**config.mk**
```make
export PLATFORM = ihp-sg13g2
export DESIGN_NAME = mem_stage_hs_flat
export DESIGN_NICKNAME = d
export VERILOG_FILES = /design/src/rtl/mem_stage_hs_if.sv /design/src/rtl/mem_stage_hs.sv /design/src/flat_wrapper.sv
export SDC_FILE = /design/constraint.sdc
export NUM_CORES = 1
export LEC_CHECK = 0
export BUFFER_PORTS_ARGS = -buffer_cell sg13g2_buf_2
export CORE_ASPECT_RATIO = 1.1
export CORE_MARGIN = 30
export CORE_UTILIZATION = 53
export DETAILED_ROUTE_END_ITERATION = 16
export HOLD_SLACK_MARGIN = 0.06
export PLACE_DENSITY = 0.89
export SLEW_MARGIN = 20
export SYNTH_ARGS = -nofsm -noshare
export SYNTH_HDL_FRONTEND = slang
export SYNTH_SLANG_ARGS = --single-unit
```
**constraint.sdc**
```tcl
create_clock -name clk -period 3.4 [get_ports clk]
set_input_delay 0.17 -clock clk [delete_from_list [all_inputs] [get_ports clk]]
set_output_delay 0.17 -clock clk [all_outputs]
set_load 0.01 [all_outputs]
```
**src/rtl/mem_stage_hs_if.sv**
```systemverilog
// mem_stage_hs_if: data-memory request/grant/response bus.
// master = MEM stage, slave = memory.
interface mem_stage_hs_if #(
    parameter int ADDR_W = 32
);
    logic              mem_req;
    logic              mem_we;
    logic [ADDR_W-1:0] mem_addr;
    logic [3:0]        mem_byteen;
    logic [31:0]       mem_wdata;
    logic              mem_gnt;
    logic              mem_rvalid;
    logic [31:0]       mem_rdata;

    modport master (
        output mem_req, mem_we, mem_addr, mem_byteen, mem_wdata,
        input  mem_gnt, mem_rvalid, mem_rdata
    );

    modport slave (
        input  mem_req, mem_we, mem_addr, mem_byteen, mem_wdata,
        output mem_gnt, mem_rvalid, mem_rdata
    );
endinterface

```
**src/rtl/mem_stage_hs.sv**
```systemverilog
// mem_stage_hs: MIPS MEM stage, req/gnt/rvalid memory, load extend, watchdog.
// Optional MEM_ALIGN_CHK_EN traps misaligned lw/sw/lh/lhu/sh with mem_err.
module mem_stage_hs #(
    parameter int          ADDR_W    = 32,
    parameter logic [31:0] WB_RST_PC = 32'h0000_3000,
    parameter int          MAX_WAIT  = 255
) (
    input  logic           clk,
    input  logic           rst,
    input  logic           m_valid,
    input  logic [31:0]    m_pc,
    input  logic [31:0]    m_instr,
    input  logic [31:0]    m_addr,
    input  logic [31:0]    m_wdata,
    input  logic           flush,
    mem_stage_hs_if.master mem,
    output logic           stall,
    output logic           fwd_valid,
    output logic           fwd_pend,
    output logic [4:0]     fwd_addr,
    output logic [31:0]    fwd_data,
    output logic           wb_valid,
    output logic [31:0]    wb_pc,
    output logic [31:0]    wb_instr,
    output logic [31:0]    wb_mem_data,
    output logic [31:0]    wb_alu_data,
    output logic           mem_err
);
    localparam int CW = 17;

    typedef enum logic [1:0] {IDLE, WAIT_RSP, DRAIN} st_t;

    st_t           state_q, state_d;
    logic [CW-1:0] cnt_q, cnt_d, cnt_inc;

    logic        wb_valid_q;
    logic [31:0] wb_pc_q, wb_instr_q, wb_mem_q, wb_alu_q;

    logic [5:0] op, fn;
    logic [4:0] rs, rt, rd;
    assign op = m_instr[31:26];
    assign fn = m_instr[5:0];
    assign rs = m_instr[25:21];
    assign rt = m_instr[20:16];
    assign rd = m_instr[15:11];

    logic is_lb, is_lh, is_lw, is_lbu, is_lhu;
    logic is_sb, is_sh, is_sw;
    logic is_load, is_store, op_mem;
    logic alu_rd, alu_rt, is_jal;

    assign is_lb  = op == 6'h20;
    assign is_lh  = op == 6'h21;
    assign is_lw  = op == 6'h23;
    assign is_lbu = op == 6'h24;
    assign is_lhu = op == 6'h25;
    assign is_sb  = op == 6'h28;
    assign is_sh  = op == 6'h29;
    assign is_sw  = op == 6'h2B;

    assign is_load  = is_lb | is_lh | is_lw | is_lbu | is_lhu;
    assign is_store = is_sb | is_sh | is_sw;
    assign op_mem   = is_load | is_store;

    assign alu_rd = (op == 6'h00) &
                    ((fn == 6'h20) | (fn == 6'h22) |
                     (fn == 6'h24) | (fn == 6'h25) |
                     (fn == 6'h2A) | (fn == 6'h2B) |
                     (fn == 6'h10) | (fn == 6'h12));
    assign alu_rt = (op == 6'h08) | (op == 6'h0C) |
                    (op == 6'h0D) | (op == 6'h0F) |
                    ((op == 6'h10) & (rs == 5'd0));
    assign is_jal = op == 6'h03;

    logic misal;
`ifdef MEM_ALIGN_CHK_EN
    assign misal = ((is_lw | is_sw) & (m_addr[1:0] != 2'b00)) |
                   ((is_lh | is_lhu | is_sh) & m_addr[0]);
`else
    assign misal = 1'b0;
`endif

    logic active, issue, tmo, drain_tmo;
    assign active    = m_valid & ~flush;
    assign issue     = (state_q == IDLE) & active & op_mem & ~misal;
    assign cnt_inc   = cnt_q + CW'(1);
    assign tmo       = cnt_inc == CW'(MAX_WAIT);
    assign drain_tmo = cnt_inc >= CW'(MAX_WAIT);

    logic [7:0]  ld_b;
    logic [15:0] ld_h;
    logic [31:0] ld_ext;

    always_comb begin
        ld_b = mem.mem_rdata[7:0];
        unique case (m_addr[1:0])
            2'd0: ld_b = mem.mem_rdata[7:0];
            2'd1: ld_b = mem.mem_rdata[15:8];
            2'd2: ld_b = mem.mem_rdata[23:16];
            2'd3: ld_b = mem.mem_rdata[31:24];
            default: ld_b = mem.mem_rdata[7:0];
        endcase
        ld_h   = m_addr[1] ? mem.mem_rdata[31:16] : mem.mem_rdata[15:0];
        ld_ext = '0;
        unique case (1'b1)
            is_lw:   ld_ext = mem.mem_rdata;
            is_lh:   ld_ext = {{16{ld_h[15]}}, ld_h};
            is_lhu:  ld_ext = {16'h0, ld_h};
            is_lb:   ld_ext = {{24{ld_b[7]}}, ld_b};
            is_lbu:  ld_ext = {24'h0, ld_b};
            default: ld_ext = '0;
        endcase
    end

    logic [3:0]  be;
    logic [31:0] wd;

    always_comb begin
        be = 4'b0000;
        wd = '0;
        unique case (1'b1)
            is_sw: begin
                be = 4'b1111;
                wd = m_wdata;
            end
            is_sh: begin
                be = m_addr[1] ? 4'b1100 : 4'b0011;
                wd = {2{m_wdata[15:0]}};
            end
            is_sb: begin
                be = 4'b0001 << m_addr[1:0];
                wd = {4{m_wdata[7:0]}};
            end
            default: ;
        endcase
    end

    logic        f_valid, f_pend;
    logic [4:0]  f_addr;
    logic [31:0] f_data;

    always_comb begin
        f_valid = 1'b0;
        f_pend  = 1'b0;
        f_addr  = 5'd0;
        f_data  = '0;
        unique case (1'b1)
            alu_rd: begin
                f_valid = m_valid;
                f_data  = m_addr;
                f_addr  = rd;
            end
            alu_rt: begin
                f_valid = m_valid;
                f_data  = m_addr;
                f_addr  = rt;
            end
            is_jal: begin
                f_valid = m_valid;
                f_data  = m_addr;
                f_addr  = 5'd31;
            end
            is_load: begin
                f_pend = m_valid;
                f_addr = rt;
            end
            default: ;
        endcase
    end

    always_ff @(posedge clk or negedge rst) begin
        if (!rst) begin
            state_q <= IDLE;
            cnt_q   <= '0;
        end else begin
            state_q <= state_d;
            cnt_q   <= cnt_d;
        end
    end

    always_comb begin
        state_d = state_q;
        cnt_d   = '0;
        unique case (state_q)
            IDLE: begin
                if (issue & is_load & mem.mem_gnt)
                    state_d = WAIT_RSP;
            end
            WAIT_RSP: begin
                cnt_d = cnt_inc;
                if (flush) begin
                    state_d = DRAIN;
                end else if (mem.mem_rvalid | tmo) begin
                    state_d = IDLE;
                    cnt_d   = '0;
                end
            end
            DRAIN: begin
                cnt_d = cnt_inc;
                if (mem.mem_rvalid | drain_tmo) begin
                    state_d = IDLE;
                    cnt_d   = '0;
                end
            end
            default: state_d = IDLE;
        endcase
    end

    logic        complete, err;
    logic [31:0] mdat_d;

    always_comb begin
        complete = 1'b0;
        err      = 1'b0;
        mdat_d   = '0;
        unique case (state_q)
            IDLE: begin
                complete = active &
                           (~op_mem | misal | (is_store & mem.mem_gnt));
                err      = active & op_mem & misal;
            end
            WAIT_RSP: begin
                complete = active & (mem.mem_rvalid | tmo);
                err      = active & ~mem.mem_rvalid & tmo;
                mdat_d   = mem.mem_rvalid ? ld_ext : '0;
            end
            default: ;
        endcase
    end

    // Every combinational output is forced low while reset is held.
    logic req_on;
    assign req_on = rst & issue;

    assign mem.mem_req    = req_on;
    assign mem.mem_we     = req_on & is_store;
    assign mem.mem_addr   = req_on ? {m_addr[ADDR_W-1:2], 2'b00} : '0;
    assign mem.mem_byteen = req_on ? be : 4'b0000;
    assign mem.mem_wdata  = (req_on & is_store) ? wd : '0;

    assign stall = rst & ((m_valid & ~flush & ~complete) |
                          (state_q == DRAIN));
    assign fwd_valid = rst & f_valid;
    assign fwd_pend  = rst & f_pend;
    assign fwd_addr  = rst ? f_addr : 5'd0;
    assign fwd_data  = rst ? f_data : '0;
    assign mem_err   = rst & err;

    always_ff @(posedge clk or negedge rst) begin
        if (!rst) begin
            wb_valid_q <= 1'b0;
            wb_pc_q    <= WB_RST_PC;
            wb_instr_q <= '0;
            wb_mem_q   <= '0;
            wb_alu_q   <= '0;
        end else begin
            wb_valid_q <= complete;
            if (complete) begin
                wb_pc_q    <= m_pc;
                wb_instr_q <= m_instr;
                wb_mem_q   <= mdat_d;
                wb_alu_q   <= m_addr;
            end
        end
    end

    assign wb_valid    = wb_valid_q;
    assign wb_pc       = wb_pc_q;
    assign wb_instr    = wb_instr_q;
    assign wb_mem_data = wb_mem_q;
    assign wb_alu_data = wb_alu_q;
endmodule

```
**src/flat_wrapper.sv**
```systemverilog
// flat-port wrapper written by rule: the top's interface ports become plain ports
module mem_stage_hs_flat 
#(
    parameter int          ADDR_W    = 32,
    parameter logic [31:0] WB_RST_PC = 32'h0000_3000,
    parameter int          MAX_WAIT  = 255
)
  (clk, rst, m_valid, m_pc, m_instr, m_addr, m_wdata, flush, stall, fwd_valid, fwd_pend, fwd_addr, fwd_data, wb_valid, wb_pc, wb_instr, wb_mem_data, wb_alu_data, mem_err, mem_mem_req, mem_mem_we, mem_mem_addr, mem_mem_byteen, mem_mem_wdata, mem_mem_gnt, mem_mem_rvalid, mem_mem_rdata);
  mem_stage_hs_if #(.ADDR_W(ADDR_W)) mem_i ();
  input  logic clk;
  input  logic rst;
  input  logic m_valid;
  input  logic [31:0] m_pc;
  input  logic [31:0] m_instr;
  input  logic [31:0] m_addr;
  input  logic [31:0] m_wdata;
  input  logic flush;
  output logic stall;
  output logic fwd_valid;
  output logic fwd_pend;
  output logic [4:0] fwd_addr;
  output logic [31:0] fwd_data;
  output logic wb_valid;
  output logic [31:0] wb_pc;
  output logic [31:0] wb_instr;
  output logic [31:0] wb_mem_data;
  output logic [31:0] wb_alu_data;
  output logic mem_err;
  output wire logic [$bits(mem_i.mem_req)-1:0] mem_mem_req;
  output wire logic [$bits(mem_i.mem_we)-1:0] mem_mem_we;
  output wire logic [$bits(mem_i.mem_addr)-1:0] mem_mem_addr;
  output wire logic [$bits(mem_i.mem_byteen)-1:0] mem_mem_byteen;
  output wire logic [$bits(mem_i.mem_wdata)-1:0] mem_mem_wdata;
  input wire logic [$bits(mem_i.mem_gnt)-1:0] mem_mem_gnt;
  input wire logic [$bits(mem_i.mem_rvalid)-1:0] mem_mem_rvalid;
  input wire logic [$bits(mem_i.mem_rdata)-1:0] mem_mem_rdata;
  assign mem_mem_req = mem_i.mem_req;
  assign mem_mem_we = mem_i.mem_we;
  assign mem_mem_addr = mem_i.mem_addr;
  assign mem_mem_byteen = mem_i.mem_byteen;
  assign mem_mem_wdata = mem_i.mem_wdata;
  assign mem_i.mem_gnt = mem_mem_gnt;
  assign mem_i.mem_rvalid = mem_mem_rvalid;
  assign mem_i.mem_rdata = mem_mem_rdata;
  mem_stage_hs #(.ADDR_W(ADDR_W), .WB_RST_PC(WB_RST_PC), .MAX_WAIT(MAX_WAIT)) u_core (.clk(clk), .rst(rst), .m_valid(m_valid), .m_pc(m_pc), .m_instr(m_instr), .m_addr(m_addr), .m_wdata(m_wdata), .flush(flush), .mem(mem_i), .stall(stall), .fwd_valid(fwd_valid), .fwd_pend(fwd_pend), .fwd_addr(fwd_addr), .fwd_data(fwd_data), .wb_valid(wb_valid), .wb_pc(wb_pc), .wb_instr(wb_instr), .wb_mem_data(wb_mem_data), .wb_alu_data(wb_alu_data), .mem_err(mem_err));
endmodule
```
==> impl_metrics.env, run 1 <==
export IMPL_outcome="finished with violations"
export IMPL_violations="max-fanout violations"
export IMPL_synthTopCellsByCount="dfrbpq_1, mux2_1, and2_1"
export IMPL_worstMarginPinSlew_ns=0.9146
export IMPL_rsz0062_at_grt="false"
export IMPL_post_route_min_period_ns=2.752
export IMPL_layout_drive_gt1_share=0.3284
export IMPL_fin_crit_sh=0.8094
export IMPL_yosysTopAreaCellShare=0.4867
export IMPL_crit_path_max_fanout=8
export IMPL_cts_path_max_buffers=3
export IMPL_clk_latency_ns=0.37
export IMPL_start_util=0.5377
export IMPL_tns_ns=0
export IMPL_drt_initial_drc_count=860
export IMPL_ir_worst_vdd_mv=2.193
export IMPL_cellPowerDensity_mw_per_mm2=255.8
export IMPL_hp_class="input port to register"
export IMPL_hpwl_mm=39.53
export IMPL_fillers=976
export IMPL_hold_viol_final=0
export IMPL_synth_cells=836
export IMPL_gp_congestion=0.6211
export IMPL_setup_viol=0
export IMPL_dp_cells=1266
export IMPL_r2r_start="u_core.cnt_q[6]"
export IMPL_critPathLaunchType="input port"
export IMPL_cap_violations=0
export IMPL_synth_area_per_cell_um2=17.82
export IMPL_cp_end_kind="output pin"
export IMPL_first_pass_iters=5
export IMPL_taps=0
export IMPL_arrival_ns=2.58
export IMPL_p_leak_uw=0.6206
export IMPL_path_class="input port to output pin"
export IMPL_synth_warnings=1
export IMPL_grt_overflow=0
export IMPL_hold_start="m_addr[0]"
export IMPL_fp_row_count=46
export IMPL_dieWidth_um=219.9
export IMPL_drc=0
export IMPL_seq_area_frac_synth=0.4867
export IMPL_multi_input_area_mm2=0.006403
export IMPL_grt_max_degree=17
export IMPL_yosysUniqueCellTypes=36
export IMPL_finalClockSkew_ns=0.01069
export IMPL_via_per_inst=6.540
export IMPL_ios=406
export IMPL_cp_startpoint="m_instr[29]"
export IMPL_cts_resized_gates=0
export IMPL_postRouteAntennaNets=0
export IMPL_cts_tree="built"
export IMPL_yosysTopAreaCell="dfrbpq_1"
export IMPL_required_ns=3.23
export IMPL_ys_ff_latch=148
export IMPL_seq_area_mm2=0.007250
export IMPL_grt_total_usage=0.1434
export IMPL_io_buffers=403
export IMPL_synth_top_flop_cell="dfrbpq_1"
export IMPL_syn2layout_area_growth_pct=43.78
export IMPL_clk_pin_slew_ns=0.03
export IMPL_wirelength_mm=58.28
export IMPL_numCtsBuffers=49
export IMPL_design_core_area_mm2=0.02771
export IMPL_fin_cells=1422
export IMPL_die_h_um=235.8
export IMPL_antenna_cells=0
export IMPL_max_freq_mhz=363.4
export IMPL_fanout_violations=1
export IMPL_die_area_mm2=0.05185
export IMPL_synth_area_leaders="dfrbpq_1, mux2_1, and2_1"
export IMPL_vias=9300
export IMPL_cts_root_buf="buf_8"
export IMPL_rrSetupSlack_ns=0.88
export IMPL_synth_most_common_cell="dfrbpq_1"
export IMPL_grt_pass1_wl_mm=79.73
export IMPL_nets=1578
export IMPL_slew_headroom=0.6352
export IMPL_grt_pass1_vias=8943
export IMPL_htree_levels=5
export IMPL_cts_sinks=148
export IMPL_wl_per_cell_um=40.98
export IMPL_slew_violations=0
export IMPL_antenna_found_initial=0
export IMPL_syn_area_mm2=0.01490
-- per-stage QoR --
| step | setup WS, ns | utilization | hold slack (ns) | cell area (µm²) | total power [µW] |
|---|---|---|---|---|---|
| 2_1_floorplan | 1.859 | - | 0.2670 | 14910 | 2933 |
| 3_3_place_gp | 1.032 | 0.6604 | 0.2874 | 18300 | 3247 |
| 3_5_place_dp | 0.9750 | 0.6604 | 0.2885 | 18300 | 3272 |
| 4_1_cts | 0.7145 | 0.7730 | 0.06196 | 21420 | 5364 |
| 5_1_grt | 0.4714 | 0.7730 | 0.07693 | 21420 | 5606 |
| 6_report | 0.6480 | 0.7730 | 0.08377 | 21420 | 5478 |
-- power by group --
part | switching, µW | internal [µW]
sequential | 93.2 | 2580
combinational | 342 | 361
clock | 694 | 1410
-- flip-flops by register name, indices dropped and copies added (netlist names) --
signal	count
u_core.wb_mem_data	32
u_core.wb_alu_data	32
u_core.wb_valid	1
u_core.wb_instr	32
u_core.state_q	2
u_core.cnt_q	17
u_core.wb_pc	32
-- cell type report --
| class | count | share of cell area |
|---|---|---|
| Tie cell | 2 | 0.0006776 |
| Timing Repair Buffer | 595 | 0.2775 |
| Inverter | 44 | 0.01118 |
| Sequential cell | 148 | 0.3385 |
| Multi-Input combinational cell | 572 | 0.2989 |
| Clock inverter | 12 | 0.003049 |
| Clock buffer | 49 | 0.07022 |
-- routing by layer --
metal,vias to the layer above,global-route usage,wire [µm]
Metal1,4143,-,-
Metal2,4546,0.3880,31250
Metal3,590,0.1906,22100
Metal4,21,0.01903,4827
Metal5,-,0,94
-- timing repair --
action                                 4_1_cts  5_1_grt
endpoints found under the hold margin       94        0
hold buffers                                95        0
setup buffers                                0        0
-- cell families (layout without fill, tap and decap cells) --
family | after synthesis | after routing | synth area share
simple gates | 306 | 306 | 0.1877
flops | 148 | 148 | 0.4867
compound gates | 143 | 143 | 0.09485
buf+inv | 115 | 700 | 0.08306
mux | 107 | 107 | 0.1317
xor+xnor | 16 | 16 | 0.01559
other cells | 1 | 2 | 0.0004872
-- layout by cell type (no fill, tap or decap) --
cell / count
mux2_1: 106
nand2_1: 39
nor4_2: 2
nor2_1: 49
a21oi_2: 1
and2_1: 94
dfrbpq_1: 148
nor2b_1: 6
buf_8: 34
nor3_1: 9
nor2b_2: 1
or3_1: 2
or4_1: 2
nand3b_1: 6
o21ai_1: 70
buf_2: 412
and4_1: 3
buf_16: 16
tielo: 2
a21o_1: 19
a22oi_1: 11
xnor2_1: 5
dlygate4sd3_1: 95
nor4_1: 4
or2_1: 3
a21oi_1: 38
a221oi_1: 4
nand4_1: 32
nor3_2: 1
buf_1: 87
inv_1: 56
and3_1: 6
nand2b_1: 24
xor2_1: 11
mux4_1: 1
nand3_1: 23
-- worst max-delay path, cell delays in order --
cell and delay, ns:
dlygate4sd3_1 0.37, buf_2 0.10, buf_1 0.12, nor4_1 0.35, nand4_1 0.23, a21o_1 0.17, a21oi_2 0.20, buf_1 0.22
buf_1 0.20, buf_1 0.20, and2_1 0.15, buf_2 0.10
-- worst paths after layout --
kind | endpoint | depth (start not counted)
min in group asynchronous | u_core.state_q[1] | 2
worst min-delay path | u_core.wb_alu_data[0] | 2
worst min register to register | u_core.wb_mem_data[18] | 2
worst max-delay path | fwd_data[22] | 12
max in group asynchronous | u_core.wb_mem_data[12] | 7
worst max register to register | u_core.wb_instr[9] | 7
Power figures use the tool's default switching activity.
==> run 2: changes to the inputs <==
--- a/config.mk
+++ b/config.mk
@@ -8,10 +8,10 @@
 export BUFFER_PORTS_ARGS = -buffer_cell sg13g2_buf_2
 export CORE_ASPECT_RATIO = 1.1
 export CORE_MARGIN = 30
-export CORE_UTILIZATION = 53
+export CORE_UTILIZATION = 49
 export DETAILED_ROUTE_END_ITERATION = 16
 export HOLD_SLACK_MARGIN = 0.06
-export PLACE_DENSITY = 0.89
+export PLACE_DENSITY = 0.83
 export SLEW_MARGIN = 20
 export SYNTH_ARGS = -nofsm -noshare
 export SYNTH_HDL_FRONTEND = slang
==> constraint.sdc (replaced) <==
create_clock -name clk -period 2.8 [get_ports clk]
set_input_delay 0.14 -clock clk [delete_from_list [all_inputs] [get_ports clk]]
set_output_delay 0.14 -clock clk [all_outputs]
set_load 0.01 [all_outputs]
==> run 2 against run 1 <==
Net effect: the run still ends with max-fanout violations unresolved; final area rose by 1.1%; clock power increased by 20%; non-clock buffer count rose by 16; hold slack improved by 0.00052 ns; routed wire length fell by 2.8%; combinational power is 22% higher; first-iteration DRC count up 2.7%; critical path depth down 2; die area increased by 6.0%; utilization decreased by 5.2 points; final cell count grew 1.1%; register-to-register slack lost 0.40 ns.
==> impl_metrics.env, run 2 (synthesis gave the netlist of run 1 again) <==
export IMPL_die_area_mm2=0.05495
export IMPL_antenna_found_initial=0
export IMPL_fanout_violations=1
export IMPL_nets=1594
export IMPL_max_freq_mhz=411.8
export IMPL_cts_root_buf="buf_8"
export IMPL_post_route_min_period_ns=2.428
export IMPL_finalClockSkew_ns=0.007977
export IMPL_cts_resized_gates=0
export IMPL_cap_violations=0
export IMPL_violations="max-fanout violations"
export IMPL_ios=406
export IMPL_numCtsBuffers=49
export IMPL_cp_end_kind="output pin"
export IMPL_fillers=1236
export IMPL_fin_util=0.7210
export IMPL_io_buffers=403
export IMPL_via_per_inst=6.340
export IMPL_rsz0062_at_grt="false"
export IMPL_antenna_cells=0
export IMPL_cts_sinks=148
export IMPL_ir_worst_vdd_mv=4.420
export IMPL_cellPowerDensity_mw_per_mm2=305.2
export IMPL_p_leak_uw=0.7381
export IMPL_final_cell_mix="buf_2, dfrbpq_1, dlygate4sd3_1, mux2_1, and2_1"
export IMPL_arrival_ns=2.29
export IMPL_slew_headroom=0.6763
export IMPL_cts_tree="built"
export IMPL_grt_pass1_vias=8942
export IMPL_dieWidth_um=226.3
export IMPL_required_ns=2.66
export IMPL_postRouteAntennaNets=0
export IMPL_die_h_um=242.9
export IMPL_drc=0
export IMPL_syn2layout_area_growth_pct=45.41
export IMPL_worstMarginPinSlew_ns=0.8117
export IMPL_hp_class="input port to register"
export IMPL_worstRegToRegCells=8
export IMPL_layout_drive_gt1_share=0.3199
export IMPL_design_core_area_mm2=0.03005
export IMPL_tns_ns=0
export IMPL_grt_overflow=0
export IMPL_wirelength_mm=56.66
export IMPL_clk_pin_slew_ns=0.03
export IMPL_fin_crit_sh=0.8673
export IMPL_htree_levels=5
export IMPL_wl_per_cell_um=39.40
export IMPL_critPathLaunchType="input port"
export IMPL_outcome="finished with violations"
export IMPL_grt_pass1_wl_mm=78.26
export IMPL_fp_row_count=48
export IMPL_taps=0
export IMPL_start_util=0.4958
export IMPL_drt_initial_drc_count=883
export IMPL_dp_cells=1265
export IMPL_mostFrequentLayoutCell="buf_2"
export IMPL_power_uw=6612
export IMPL_setup_viol=0
export IMPL_hold_viol_final=0
export IMPL_slew_violations=0
export IMPL_cts_path_max_buffers=3
export IMPL_first_pass_iters=4
export IMPL_clk_latency_ns=0.37
export IMPL_grt_total_usage=0.1320
export IMPL_vias=9117
export IMPL_grt_max_degree=17
export IMPL_gp_congestion=0.6189
export IMPL_holdPathStages=4
export IMPL_hpwl_mm=38.47
export IMPL_worst_hold_slack_ns=0.08429
export IMPL_path_class="input port to output pin"
export IMPL_crit_path_max_fanout=8
export IMPL_fin_cells=1438
==> run 2: cell types whose count changed in the layout (fill, tap and decap cells not counted) <==
cell / change
dlygate4sd3_1: +17
buf_2: -6
buf_1: +6
buf_8: -1
==> run 2: per-layer routing <==
metal   GRT usage  vias to the layer above  wire length (µm)
Metal1          -                     4162                 -
Metal2     0.3560                     4437             30780
Metal3     0.1783                      516             21820
Metal4    0.01646                        2              4049
Metal5          0                        -                18
==> run 2: path summary, 6_finish.rpt <==
check | from | to | slack, ns
max reg2reg | u_core.cnt_q[4] | u_core.wb_pc[28] | 0.48
max | m_instr[28] | fwd_data[23] | 0.37
min in group asynchronous | rst | u_core.wb_alu_data[13] | 0.24
max in group asynchronous | rst | u_core.wb_mem_data[24] | 1.43
min reg2reg | u_core.wb_mem_data[0] | u_core.wb_mem_data[0] | 0.30
min | mem_mem_rdata[7] | u_core.wb_mem_data[7] | 0.08
==> run 2: through the flow <==
step           area (µm²)  worst slack [ns]
2_1_floorplan       14910             1.259
3_3_place_gp        18270            0.6617
3_5_place_dp        18270            0.5850
4_1_cts             21660            0.3982
5_1_grt             21660            0.1778
6_report            21660            0.3717
==> run 2: layout make-up <==
cell class | count | area [µm²] | area share
clock buffer | 49 | 1504 | 0.06943
inverter | 44 | 239.5 | 0.01106
tie | 2 | 14.52 | 0.0006700
clock inverter | 12 | 65.32 | 0.003015
sequential | 148 | 7250 | 0.3347
timing repair buffer | 611 | 6187 | 0.2856
multi-input combinational | 572 | 6403 | 0.2956
==> run 2: repair_timing <==
item / in CTS / in global routing
hold buffers: 112 / 0
hold endpoints to repair: 111 / 0
setup buffers: 0 / 0
==> run 2: worst max-delay path: stages <==
cell and delay (ns):
dlygate4sd3_1 0.37, buf_2 0.12, nor4_1 0.33, nand4_1 0.25, a21o_1 0.18, a21oi_2 0.21
buf_1 0.23, buf_1 0.21, and2_1 0.14, buf_2 0.11
==> run 2: power breakdown <==
group	internal (µW)	total (µW)	switching, µW
sequential	3140	3240	104
combinational	447	856	408
clock	1710	2520	810
==> run 3: changes to the inputs <==
--- a/config.mk
+++ b/config.mk
@@ -5,11 +5,13 @@
 export SDC_FILE = /design/constraint.sdc
 export NUM_CORES = 1
 export LEC_CHECK = 0
+export ABC_AREA = 1
 export BUFFER_PORTS_ARGS = -buffer_cell sg13g2_buf_2
 export CORE_ASPECT_RATIO = 1.1
 export CORE_MARGIN = 30
-export CORE_UTILIZATION = 49
+export CORE_UTILIZATION = 50
 export DETAILED_ROUTE_END_ITERATION = 16
+export GPL_TIMING_DRIVEN = 0
 export HOLD_SLACK_MARGIN = 0.06
 export PLACE_DENSITY = 0.83
 export SLEW_MARGIN = 20
==> run 3 against run 2 <==
Net effect: the flow still finishes with violations (max-fanout violations); register-to-register slack worse by 0.25 ns; utilization is 2.5 points higher; worst setup slack got worse by 0.31 ns; critical endpoint is now stall; die area increased by 2.5%; sequential power up 26%.
==> impl_metrics.env, run 3 <==
export IMPL_outcome="finished with violations"
export IMPL_violations="max-fanout violations"
export IMPL_wl_metal2_mm=29.60
export IMPL_worstRegToRegCells=21
export IMPL_die_area_mm2=0.05631
export IMPL_cts_path_max_buffers=3
export IMPL_grt_max_degree=17
export IMPL_ys_ff_latch=148
export IMPL_metal3_length_mm=24.04
export IMPL_antenna_found_initial=0
export IMPL_place_ws_ns=-0.4102
export IMPL_power_uw=8686
export IMPL_fanout_violations=1
export IMPL_rsz0062_at_grt="true"
export IMPL_synth_area_leaders="dfrbpq_1, nand2_1, nand2_2"
export IMPL_critPathLaunchType="register"
export IMPL_slew_violations=0
export IMPL_holdPathEnd="u_core.wb_mem_data[20]"
export IMPL_hp_class="input port to register"
export IMPL_yosysUniqueCellTypes=31
export IMPL_grt_pass1_vias=10210
export IMPL_antenna_cells=0
export IMPL_gp_congestion=0.6322
export IMPL_synth_cells=1085
export IMPL_cts_root_buf="buf_8"
export IMPL_post_route_min_period_ns=2.740
export IMPL_holdPathStages=5
export IMPL_layout_drive_gt1_share=0.3551
export IMPL_wl_metal4_mm=5.588
export IMPL_htree_levels=5
export IMPL_yosys_area_share_simple=0.3569
export IMPL_synth_most_common_cell="nand2_1"
export IMPL_first_pass_iters=5
export IMPL_worst_hold_slack_ns=0.07599
export IMPL_clk_latency_ns=0.37
export IMPL_hold_start="mem_mem_rdata[20]"
export IMPL_yosysTopAreaCell="dfrbpq_1"
export IMPL_cap_violations=0
export IMPL_muxShareOfSynthArea=0.003465
export IMPL_ios=406
export IMPL_cts_tree="built"
export IMPL_drt_initial_drc_count=1053
export IMPL_nets=1902
export IMPL_synth_area_per_cell_um2=14.48
export IMPL_synthTopCellsByCount="nand2_1, dfrbpq_1, nand3_1"
export IMPL_p_leak_uw=0.7064
export IMPL_mostFrequentLayoutCell="buf_2"
export IMPL_grt_pass1_wl_mm=83.37
export IMPL_synth_warnings=1
export IMPL_numCtsBuffers=49
export IMPL_cellPowerDensity_mw_per_mm2=373.3
export IMPL_synth_xor_area_share=0.008317
export IMPL_max_freq_mhz=364.9
export IMPL_hpwl_mm=46.31
export IMPL_fp_row_count=49
export IMPL_dp_cells=1583
export IMPL_setup_viol=0
export IMPL_cts_sinks=148
export IMPL_fin_cells=1746
export IMPL_die_h_um=245.9
export IMPL_postRouteAntennaNets=0
export IMPL_fin_ws_ns=0.05955
export IMPL_io_buffers=400
export IMPL_worstMarginPinSlew_ns=0.3442
export IMPL_grt_total_usage=0.1351
export IMPL_dieWidth_um=229
export IMPL_clk_pin_slew_ns=0.03
export IMPL_start_util=0.5034
export IMPL_syn2layout_area_growth_pct=48.13
export IMPL_taps=0
export IMPL_seq_area_frac_synth=0.4616
export IMPL_yosysTopAreaCellShare=0.4616
export IMPL_synth_top_flop_cell="dfrbpq_1"
export IMPL_required_ns=2.66
export IMPL_crit_path_max_fanout=8
export IMPL_rrSetupSlack_ns=0.23
export IMPL_vias=10490
export IMPL_top_layer="Metal5"
export IMPL_design_core_area_mm2=0.03121
export IMPL_fin_crit_sh=0.9787
export IMPL_r2r_start="u_core.cnt_q[1]"
export IMPL_ir_worst_vdd_mv=6.167
export IMPL_r2r_end="u_core.wb_alu_data[29]"
export IMPL_wirelength_mm=59.29
export IMPL_cp_end_kind="output pin"
export IMPL_syn_area_mm2=0.01571
export IMPL_drc=0
export IMPL_grt_overflow=0
export IMPL_hold_viol_final=0
export IMPL_final_cell_mix="buf_2, nand2_1, dfrbpq_1, buf_1, nand3_1"
export IMPL_path_class="register to output pin"
export IMPL_finalClockSkew_ns=0.01061
export IMPL_synth_compound_area_frac=0.07571
export IMPL_synth_comb_area_leader="simple AND/OR/NAND/NOR gates"
export IMPL_slew_headroom=0.8627
export IMPL_via_per_inst=6.006
export IMPL_arrival_ns=2.60
export IMPL_wl_per_cell_um=33.96
run 3: changes by cell type in the layout (fill, tap and decap cells not counted), moves of 27 or more:
cell | before | now
a21oi_1 | 38 | 81
and2_1 | 94 | 0
buf_1 | 93 | 142
inv_1 | 56 | 86
mux2_1 | 106 | 3
nand2_1 | 39 | 204
nand2_2 | 0 | 125
nand3_1 | 23 | 140
nand4_1 | 32 | 5
nor2_1 | 49 | 117
o21ai_1 | 70 | 11
run 3: kinds of logic after synthesis:
kind of cell	Yosys count
AND/OR/NAND/NOR	652
buffers and inverters	149
flip-flops	148
AO/OA/AOI/OAI	123
XOR/XNOR	9
multiplexers	3
other	1
run 3: routing by layer:
| layer | vias up | GRT usage |
|---|---|---|
| Metal1 | 4945 | - |
| Metal2 | 4914 | 0.3426 |
| Metal3 | 617 | 0.1943 |
| Metal5 | - | 0 |
| Metal4 | 10 | 0.02015 |
run 3: layout make-up:
class,count,area [µm²]
plain buffers,74,1061
clock buffers,49,1504
clock inverters,12,65.32
fillers,1357,7936
inverters,75,410.1
multi-input cells,787,7004
flip-flops and latches,148,7252
tie cells,2,14.52
repair buffers,599,5958
run 3: worst max-delay path by stage:
stage,startpoint,endpoint,slack (ns),cells past startpoint
2_1_floorplan,u_core.cnt_q[0],stall,0.82,19
3_3_place_gp,rst,mem_mem_byteen[2],-0.99,9
3_5_place_dp,u_core.cnt_q[0],u_core.wb_alu_data[12],-0.41,21
4_1_cts,u_core.cnt_q[0],stall,0.00003,21
5_1_grt,u_core.cnt_q[1],stall,-0.09,22
6_report,u_core.cnt_q[1],stall,0.06,21
run 3: repair_timing:
item / CTS / global route
setup endpoints to repair: 80 / 121
hold endpoints to repair: 95 / 0
gates cloned: 0 / 0
pin swaps: 1 / 3
gates resized for setup: 3 / 9
hold buffers: 95 / 0
setup buffers: 2 / 5
run 3: where the power goes:
part / switching [µW] / internal [µW]
sequential: 287 / 3810
clock: 770 / 1710
combinational: 1160 / 961
total: 2210 / 6470
run 3: per-stage QoR:
stage	util	cell area, µm²	TNS, ns
floorplan	-	15720	0
global placement	0.6199	19350	-76.11
detailed placement	0.6425	20050	-25.91
CTS	0.7435	23200	0
global route	0.7457	23270	-0.09240
finish	0.7457	23270	0
run 3: critical path: stages, from the launching register on:
cell      delay (ns)
dfrbpq_1        0.21
nand2_2         0.09
nor2_2          0.11
nand4_1         0.16
nor3_2          0.11
nand3_1         0.15
nor3_2          0.16
nand3_1         0.14
nand2_1         0.09
nand3_1         0.10
nor2b_2         0.08
nand2b_2        0.06
nand3_1         0.06
buf_8           0.09
nand2_2         0.05
buf_8           0.09
buf_16          0.08
buf_8           0.12
buf_16          0.10
nand2_2         0.03
nand2_2         0.04
buf_2           0.09
